**src/rtl/fetch_queue.sv**
```systemverilog
// In-order prefetch FIFO carrying {pc, instruction} pairs from fetch to decode.
// Latency: a push into an empty queue is visible at the head one cycle later; inReady stalls the PC when full.
module fetch_queue #(
    parameter int DEPTH = 4,
    parameter int AW    = 32,
    parameter int DW    = 32
) (
    input  logic                     CLK,
    input  logic                     RST_N,
    input  logic                     inValid,
    input  logic [AW-1:0]            pcIn,
    input  logic [DW-1:0]            instrIn,
    output logic                     inReady,
    input  logic                     flush,
    output logic                     outValid,
    input  logic                     outReady,
    output logic [AW-1:0]            outPc,
    output logic [AW-1:0]            outPcPlus4,
    output logic [DW-1:0]            outInstr,
    output logic                     outMisalign,
    output logic [$clog2(DEPTH):0]   level
);

    localparam int PW = $clog2(DEPTH);
    localparam int CW = PW + 1;
    localparam logic [CW-1:0] FULL = CW'(DEPTH);

    typedef struct packed {
        logic [AW-1:0] pc;
        logic [DW-1:0] instr;
        logic          misalign;
    } entry_t;

    entry_t        mem [DEPTH];
    entry_t        head;
    logic [PW-1:0] wr_ptr;
    logic [PW-1:0] rd_ptr;
    logic [CW-1:0] count;
    logic          push;
    logic          pop;

    assign inReady  = (count != FULL);
    assign outValid = (count != '0);
    assign push     = inValid & inReady & ~flush;
    assign pop      = outValid & outReady & ~flush;
    assign level    = count;

    always_ff @(posedge CLK or negedge RST_N) begin
        if (!RST_N) begin
            wr_ptr <= '0;
            rd_ptr <= '0;
            count  <= '0;
            for (int i = 0; i < DEPTH; i++) begin
                mem[i] <= '0;
            end
        end else if (flush) begin
            // Redirect: everything queued belongs to the wrong path.
            wr_ptr <= '0;
            rd_ptr <= '0;
            count  <= '0;
        end else begin
            if (push) begin
                mem[wr_ptr] <= '{pc: pcIn, instr: instrIn, misalign: |pcIn[1:0]};
                wr_ptr      <= wr_ptr + PW'(1);
            end
            if (pop) begin
                rd_ptr <= rd_ptr + PW'(1);
            end
            case ({push, pop})
                2'b10:   count <= count + CW'(1);
                2'b01:   count <= count - CW'(1);
                default: count <= count;
            endcase
        end
    end

    // Empty queue presents a NOP at pc 0 so decode sees nothing stale.
    always_comb begin
        head        = mem[rd_ptr];
        outPc       = '0;
        outInstr    = '0;
        outMisalign = 1'b0;
        if (outValid) begin
            outPc       = head.pc;
            outInstr    = head.instr;
            outMisalign = head.misalign;
        end
        outPcPlus4 = outPc + AW'(4);
    end

endmodule

```
**config.mk**
```make
export PLATFORM = ihp-sg13g2
export DESIGN_NAME = fetch_queue
export DESIGN_NICKNAME = d
export VERILOG_FILES = /design/src/rtl/fetch_queue.sv
export SDC_FILE = /design/constraint.sdc
export NUM_CORES = 1
export LEC_CHECK = 0
export ABC_AREA = 1
export BUFFER_PORTS_ARGS = -buffer_cell sg13g2_buf_2
export CAP_MARGIN = 10
export CORE_UTILIZATION = 35
export DETAILED_ROUTE_END_ITERATION = 10
export SLEW_MARGIN = 10
export SYNTH_ARGS = -nofsm -noshare
export SYNTH_HDL_FRONTEND = slang
export SYNTH_SLANG_ARGS = --single-unit
```
**constraint.sdc**
```tcl
create_clock -name CLK -period 7.1 [get_ports CLK]
set_input_delay 1.42 -clock CLK [delete_from_list [all_inputs] [get_ports CLK]]
set_output_delay 1.42 -clock CLK [all_outputs]
set_load 0.03 [all_outputs]
```
# After elaboration in Yosys (flattened, before gate mapping)
# Cells that the tools add are included.
# classes
order_cmp	3
n_mux	15
n_eq_ne	3
n_reduce_logical	7
bitwise_logic	7
add_sub_neg	5
# ops
cell	count
260-bit bitwise mux	1
65-bit two-way mux	3
65-bit binary-select mux with 2-bit select	1
65-bit demux with 2-bit select	1
32-bit two-way mux	2
32-bit by 3-bit adder with 32-bit output (second input constant)	1
2-bit two-way mux	4
3-bit greater-or-equal comparator (second input constant)	2
2-bit inverter with 3-bit output	2
3-bit one-hot mux with 2 select lines	1
3-bit nonzero test	2
2-bit by 1-bit adder with 2-bit output (second input constant)	2
1-bit AND	4
2-bit nonzero test	2
3-bit by 1-bit adder with 3-bit output (second input constant)	1
3-bit by 1-bit < comparator with 1-bit output (second input constant)	1
3-bit two-way mux	1
3-bit != test (second input constant)	1
3-bit by 1-bit subtractor with 3-bit output (second input constant)	1
2-bit by 1-bit == test with 1-bit output (second input constant)	1
2-bit == test (second input constant)	1
2-bit AND reduction	1
2-bit OR reduction	1
1-bit logical AND	1
other kinds (2)	2
# totals
regBits	267
elab_cells	55
input_bits	69
output_inout_bits	102

# Depth between registers and ports, before layout
# Gate-level depths: netlist of the first run.
# depth
word_depth	6
depth_mapped	17
depth_no_buf	14

# Worst setup path before layout of the first run
# Ideal clock, no wire load.
# synth_path
path_type	reg2out
start	reg count[0], in the netlist level[0]
end	out outPcPlus4[29]
n_path_buf	1
path_slack_ns	3.567
stages_incl_launch_ff	14
arrival_time_ns	2.113
cell_sequence	dfrbpq_1 -> nor2_1 -> nand2_1 -> inv_1 -> a21oi_2 -> nand4_1 -> nor3_2 -> nand4_1 -> buf_4 -> nor3_2 -> nand4_1 -> nor3_2 -> nand2_1 -> xnor2_1
# synth_via
elab_chain_len	3
# synth_lines
item	line	rtl
start: declaration	38	logic [CW-1:0] count;
start signal: assignment	70	2'b10: count <= count + CW'(1);
start signal: assignment	71	2'b01: count <= count - CW'(1);
start signal: assignment	72	default: count <= count;
3-bit nonzero test	43	assign outValid = (count != '0);
32-bit two-way mux	83	if (outValid) begin
named net outPc[5]	17	output logic [AW-1:0] outPc,
32-bit by 3-bit adder with 32-bit output	88	outPcPlus4 = outPc + AW'(4);
end: declaration	18	output logic [AW-1:0] outPcPlus4,
# The timed path passes the listed nets, and every way through them passes these cells.

# Worst setup path in the final report of the first run
# layout_path
start	reg rd_ptr[0]
end	out outPcPlus4[31]
# layout_via
elab_chain_len	6
# layout_lines
item	line	rtl
start: declaration	37	logic [PW-1:0] rd_ptr;
start signal: assignment	67	rd_ptr <= rd_ptr + PW'(1);
2-bit inverter with 3-bit output (not written as such)	79	head = mem[rd_ptr];
65-bit binary-select mux with 2-bit select	79	
65-bit two-way mux (not written as such) (2 in a row)	79	
32-bit two-way mux	83	
32-bit by 3-bit adder with 32-bit output	88	
# No other way between the ends. The select of a mux whose other input is x is not followed.

==> results of run 1 <==
-- routing by layer --
layer,up-vias,share of wire
Metal4,6,0.017
Metal1,5932,-
Metal5,-,0.00095
Metal3,153,0.45
Metal2,5238,0.53
-- stage by stage --
stage | cell area [um^2] | hold slack (ns) | power (mW) | setup WS (ns)
2_1_floorplan | 23900 | 0.268 | 3.65 | 3.57
3_3_place_gp | 25900 | 0.278 | 4.07 | 2.52
3_5_place_dp | 25900 | 0.283 | 4.10 | 2.39
4_1_cts | 28000 | 0.290 | 5.50 | 2.04
5_1_grt | 28000 | 0.302 | 5.71 | 1.65
6_report | 28000 | 0.288 | 5.47 | 2.07
-- layout make-up --
| type | count | area share |
|---|---|---|
| flip-flops and latches | 267 | 0.468 |
| multi-input cells | 1028 | 0.319 |
| repair buffers | 362 | 0.105 |
| clock buffers | 50 | 0.0741 |
| inverters | 172 | 0.0347 |
-- logic make-up after synthesis --
logic type      count (synthesis)  synth area share
compound gates                474             0.181
xor+xnor                       21            0.0127
buf+inv                       286            0.0811
flops                         267             0.547
mux                             2           0.00152
simple gates                  531             0.177
-- sequential cells by signal (all words and copies together) (netlist names) --
signal,count
mem,260
level,3
rd_ptr,2
wr_ptr,2
-- worst max-delay path by stage --
stage,to,depth (start not counted)
floorplan,outPcPlus4[29],13
global placement,outPcPlus4[31],16
detailed placement,outPcPlus4[31],16
CTS,outPcPlus4[31],16
global route,outPcPlus4[31],16
finish,outPcPlus4[31],15
-- cells in the final DEF (no fill, tap or decap), types with 2 or more instances in the layout --
cell type,Yosys,layout
nor2_1,174,174
o21ai_1,214,214
a22oi_1,4,4
dfrbpq_1,267,267
buf_8,0,9
xnor2_1,16,16
nand3_1,53,53
buf_16,3,41
a21oi_1,251,251
nor3_1,8,8
buf_1,104,192
mux2_1,2,2
a21oi_2,3,3
buf_2,4,170
a21o_1,2,2
nor2b_1,5,5
nand2_1,188,188
nand2_2,3,3
nand2b_1,82,82
nor3_2,7,7
inv_1,170,170
xor2_1,5,5
nand4_1,7,7
-- critical path, delay by kind of cell (launching register included) --
kind,cells,cell delay (ns)
buffers and inverters,3,0.64
flip-flops,1,0.24
AND/OR/NAND/NOR,12,2.42
-- power groups by stage --
| stage | registers [mW] | clock network [mW] | logic (mW) |
|---|---|---|---|
| 6_report | 2.80 | 1.39 | 1.28 |
| 4_1_cts | 2.80 | 1.41 | 1.29 |
| 3_5_place_dp | 2.81 | 0 | 1.28 |
| 3_3_place_gp | 2.81 | 0 | 1.26 |
| 5_1_grt | 2.83 | 1.46 | 1.41 |
| 2_1_floorplan | 2.77 | 0 | 0.872 |
==> results.py, run 1 <==
metrics = {
    "global_route": {
        "overflow": 0,
        "grt_max_degree": 9,
        "antenna_found_initial": 0,
        "top_usage_layer": "Metal2",
        "grtUsagemetal2": 0.179,
        "grt_pass1_vias": 11600,
        "grt_use_metal4": 0,
        "use_metal3": 0.117,
        "grt_usage": 0.0726,
        "grt_pass1_wl_mm": 77.2,
    },
    "critical_path": {
        "r2r_end": "mem[81]",
        "reg2reg_from": "level[0]",
        "end_kind": "output pin",
        "worst_path_largest_cell_delay_ns": 0.34,
        "critPathLaunch": "rd_ptr[0]",
        "crit_slowest_cell": "nand4_1",
        "reg2reg_slack_ns": 4.70,
        "crit_fanout": 8,
        "critPathArrivalTime_ns": 3.61,
        "crit_type": "flop to output pin",
        "cp_cell_sequence": "buf_1, buf_1, nand2_1, nand3_1, nand3_1, nor3_2, nand4_1, nor3_2, nand4_1, nor3_2, nand4_1, nor3_2, nand4_1, nand2_1, buf_2",
        "critPathRequiredTime_ns": 5.68,
        "start_kind": "flop",
        "rr_worst_depth": 12,
    },
    "layout": {
        "drive_gt1_frac": 0.125,
        "num_antenna_cells": 0,
        "layout.nets": 1943,
        "syn_to_final_growth_pct": 16.9,
        "seq_area_um2": 13100,
        "finalNonFillerCells": 1879,
        "finalCoreUtilization": 0.417,
        "multiInputGateArea_um2": 8910,
        "fillers": 4157,
    },
    "hold_path": {
        "holdPathEnd": "mem[1]",
        "worstHoldStart": "mem[1]",
        "hold_depth": 2,
        "hp-class": "flop to flop",
    },
    "synth": {
        "syn_area_per_cell_um2": 15.1,
        "syn-num-nets": 1650,
        "synthFlopType": "dfrbpq_1",
        "netlist_area_um2": 23900,
        "synthTopCellsByArea": "dfrbpq_1 55%, a21oi_1 9.5%, o21ai_1 8.1%",
        "yosysUniqueCellTypes": 29,
        "post-synth-top-area-cell": "dfrbpq_1",
        "yosysSeqAreaShare": 0.547,
        "synth_cells": 1581,
        "synth_most_common_cell": "dfrbpq_1",
        "ys_ff_latch": 267,
        "synthTopCellsByCount": "267 x dfrbpq_1, 251 x a21oi_1, 214 x o21ai_1, 188 x nand2_1, 174 x nor2_1",
        "yosys_warnings": 1,
        "synthDominantCellAreaShare": 0.547,
    },
    "detailed_routing": {
        "drt.antenna.violating_nets": 0,
        "wl_metal3_mm": 22.3,
        "drc": 0,
        "dr.pass1.iters": 5,
        "drt-total-wl_mm": 49.6,
        "route.metal4.wl_um": 865,
        "metal2_length_mm": 26.5,
        "vias": 11300,
        "wl_per_cell_um": 26.4,
        "drt_iter0_drc": 493,
        "vias_per_cell": 6.03,
    },
    "power": {
        "power_density_nw_per_um2": 195,
        "clkPwrFrac": 0.255,
        "p_int_mw": 4.05,
        "power_frac_comb": 0.233,
        "swShare": 0.259,
        "peakVddDrop_mv": 2.64,
        "power.switching_mw": 1.41,
        "leakagePower_nw": 2600,
        "seq_power_share": 0.512,
    },
    "clock_tree": {
        "path_clk_slew_ns": 0.03,
        "post_cts.resized_instances": 0,
        "cts_root_buffer": "buf_8",
        "cts_tree": "done",
        "cts.sinks": 267,
        "post-cts-setup-buffers": 0,
        "htree_levels": 3,
        "cts_buffer_depth": 3,
        "worstSkewPairLatency_ns": 0.31,
        "ctsHoldBuffers": 0,
        "cts_inserted_buffers": 43,
    },
    "floorplanning": {
        "floorplan.die.width_um": 296,
        "num_io_pins": 171,
        "fp-row-count": 68,
        "start_util": 0.357,
        "taps": 0,
        "die_h_um": 296,
        "fp.dieArea_um2": 87900,
        "core_um2": 67100,
    },
    "timing": {
        "slew_viol_final": 0,
        "period_needed_ns": 5.03,
        "hold_viol": 0,
        "rsz0062_at_grt": "no",
        "fin_skew_ns": 0.00461,
        "setup_viol": 0,
        "fmax_mhz": 199,
        "setup_tns_ns": 0,
        "min_period_over_period": 0.709,
        "slew_headroom": 0.764,
        "worstMarginPinSlew_ns": 0.591,
        "drv_fanout": 0,
    },
    "flow_run": {
        "cap_violations": 0,
    },
    "placed_design": {
        "dpl.hpwl_mm": 38.8,
        "io_buffers": 170,
        "routabilityCongestion": 0.518,
        "dp_cells": 1829,
    },
    "run_status": {
        "outcome": "finished clean",
    },
}
Power figures use the tool's default switching activity.
==> run 2: changes to the inputs <==
clock period = 5.2 ns   (was 7.1 ns; I/O delays follow)
==> run 2 against run 1 <==
  * Flip-flop and latch count is the same
  * Via count grew 0.30%
  * Cell count grew 0.11%
  * Global-route usage grew 0.11 points
  * Setup slack lost 1.5 ns
  * Combinational power grew 36%
  * Wire length grew 0.93%
  * Worst hold slack lost 0.00083 ns
  * Sequential share of layout area is essentially flat
  * Largest cell class unchanged
==> results.py, run 2 (same netlist as run 1, synthesis figures left out) <==
metrics = {
    "layout": {
        "final_cell_mix": "267 x dfrbpq_1, 251 x a21oi_1, 214 x o21ai_1, 191 x buf_1, 188 x nand2_1",
        "syn_to_final_growth_pct": 17.0,
        "layout.nets": 1945,
        "drive_gt1_frac": 0.127,
        "fillers": 4162,
        "largest_register_ffs": 260,
        "num_antenna_cells": 0,
        "finalCoreUtilization": 0.417,
        "layout_commonest_cell": "dfrbpq_1",
        "regMostFlops": "mem",
    },
    "global_route": {
        "use_metal3": 0.117,
        "grt_pass1_vias": 11600,
        "grt_max_degree": 9,
        "overflow": 0,
        "grtUsagemetal2": 0.184,
        "antenna_found_initial": 0,
        "top_usage_layer": "Metal2",
        "grt_use_metal4": 0,
        "grt_pass1_wl_mm": 78.6,
        "grt_usage": 0.0737,
    },
    "clock_tree": {
        "worstSkewPairLatency_ns": 0.30,
        "cts_tree": "done",
        "post-cts-setup-buffers": 0,
        "ctsHoldBuffers": 0,
        "cts_inserted_buffers": 43,
        "post_cts.resized_instances": 0,
        "path_clk_slew_ns": 0.03,
        "cts_root_buffer": "buf_8",
        "cts.sinks": 267,
        "cts_buffer_depth": 3,
        "htree_levels": 3,
    },
    "detailed_routing": {
        "wl_per_cell_um": 26.6,
        "drt_iter0_drc": 597,
        "vias_per_cell": 6.04,
        "drt-total-wl_mm": 50.1,
        "drt.antenna.violating_nets": 0,
        "dr.pass1.iters": 5,
        "vias": 11400,
        "drc": 0,
    },
    "critical_path": {
        "cp_cell_sequence": "buf_1, buf_1, nor2_1, nor3_1, nor2_1, nor3_2, nand4_1, nor3_2, nand4_1, nor3_2, nand4_1, nor3_2, nand3_1, nand2_1, nand2_1, buf_2",
        "worst_path_largest_cell_delay_ns": 0.36,
        "critPathRequiredTime_ns": 4.16,
        "r2r_end": "mem[75]",
        "start_kind": "flop",
        "critPathArrivalTime_ns": 3.61,
        "end_kind": "output pin",
        "path_common_cell": "nor3_2",
        "reg2reg_slack_ns": 2.83,
        "crit_fanout": 8,
        "critPathLaunch": "rd_ptr[0]",
        "reg2reg_from": "level[0]",
        "crit_slowest_cell": "dfrbpq_1",
        "rr_worst_depth": 13,
        "crit_type": "flop to output pin",
    },
    "power": {
        "clkPwrFrac": 0.255,
        "swShare": 0.259,
        "p_int_mw": 5.53,
        "power_frac_comb": 0.233,
        "leakagePower_nw": 2600,
        "power.switching_mw": 1.93,
        "peakVddDrop_mv": 8.26,
        "power_density_nw_per_um2": 267,
        "seq_power_share": 0.512,
    },
    "hold_path": {
        "hp-class": "flop to flop",
        "worstHoldStart": "mem[62]",
        "holdPathEnd": "mem[62]",
        "hold_depth": 2,
    },
    "timing": {
        "min_period_over_period": 0.895,
        "worstMarginPinSlew_ns": 0.878,
        "slew_headroom": 0.650,
        "fmax_mhz": 215,
        "hold_viol": 0,
        "period_needed_ns": 4.65,
        "setup_viol": 0,
        "rsz0062_at_grt": "no",
        "drv_fanout": 0,
        "whs_ns": 0.288,
        "slew_viol_final": 0,
        "setup_tns_ns": 0,
        "fin_skew_ns": 0.0110,
    },
    "floorplanning": {
        "start_util": 0.357,
        "floorplan.die.width_um": 296,
        "die_h_um": 296,
        "core_um2": 67100,
        "fp-row-count": 68,
        "taps": 0,
        "num_io_pins": 171,
        "fp.dieArea_um2": 87900,
    },
    "run_status": {
        "outcome": "finished clean",
    },
    "placed_design": {
        "routabilityCongestion": 0.517,
        "dpl.hpwl_mm": 39.1,
        "io_buffers": 170,
    },
    "flow_run": {
        "cap_violations": 0,
    },
}
[run 2: cell count changes in the layout (fill, tap and decap cells not counted)]
cell   delta
buf_2     +3
buf_1     -1
[run 2: worst max-delay path by stage]
stage | to | slack (ns) | cells past startpoint
2_1_floorplan | outPcPlus4[29] | 2.05 | 13
3_3_place_gp | outPcPlus4[31] | 1.06 | 16
3_5_place_dp | outPcPlus4[31] | 0.91 | 16
4_1_cts | outPcPlus4[31] | 0.55 | 16
5_1_grt | outPcPlus4[31] | 0.19 | 16
6_report | outPcPlus4[31] | 0.55 | 16
[run 2: power by group through the flow]
stage | combinational (mW) | clock (mW) | sequential [mW]
after floorplan | 1.19 | 0 | 3.79
after global placement | 1.72 | 0 | 3.83
after detailed placement | 1.75 | 0 | 3.84
after CTS | 1.76 | 1.92 | 3.82
after global routing | 1.93 | 2.01 | 3.86
final | 1.74 | 1.91 | 3.82
[run 2: final cells by class]
cell class / instances / area [um^2] / share of cell area
Clock buffer: 50 / 2070 / 0.0740
Inverter: 172 / 971 / 0.0347
Multi-Input combinational cell: 1028 / 8910 / 0.318
Sequential cell: 267 / 13100 / 0.467
Timing Repair Buffer: 364 / 2960 / 0.106
[run 2: per-stage QoR]
| stage | power (mW) | cells | worst slack [ns] | instance area, um^2 |
|---|---|---|---|---|
| 3_3_place_gp | 5.55 | 1831 | 1.06 | 25900 |
| 3_5_place_dp | 5.59 | 1831 | 0.905 | 25900 |
| 4_1_cts | 7.51 | 1881 | 0.550 | 28000 |
| 6_report | 7.47 | 1881 | 0.548 | 28000 |
| 5_1_grt | 7.80 | 1881 | 0.189 | 28000 |
| 2_1_floorplan | 4.98 | 1581 | 2.05 | 23900 |
[run 2: critical path, delay by kind of cell (launching register included)]
kind                   cells  cell delay, ns
buffers and inverters      3            0.51
and+or+nand+nor           13            2.44
DFF                        1            0.36
[run 2: routing by layer]
| metal | wire [um] | part of all wire |
|---|---|---|
| Metal5 | 60 | 0.0012 |
| Metal4 | 910 | 0.018 |
| Metal3 | 22300 | 0.44 |
| Metal2 | 26900 | 0.54 |
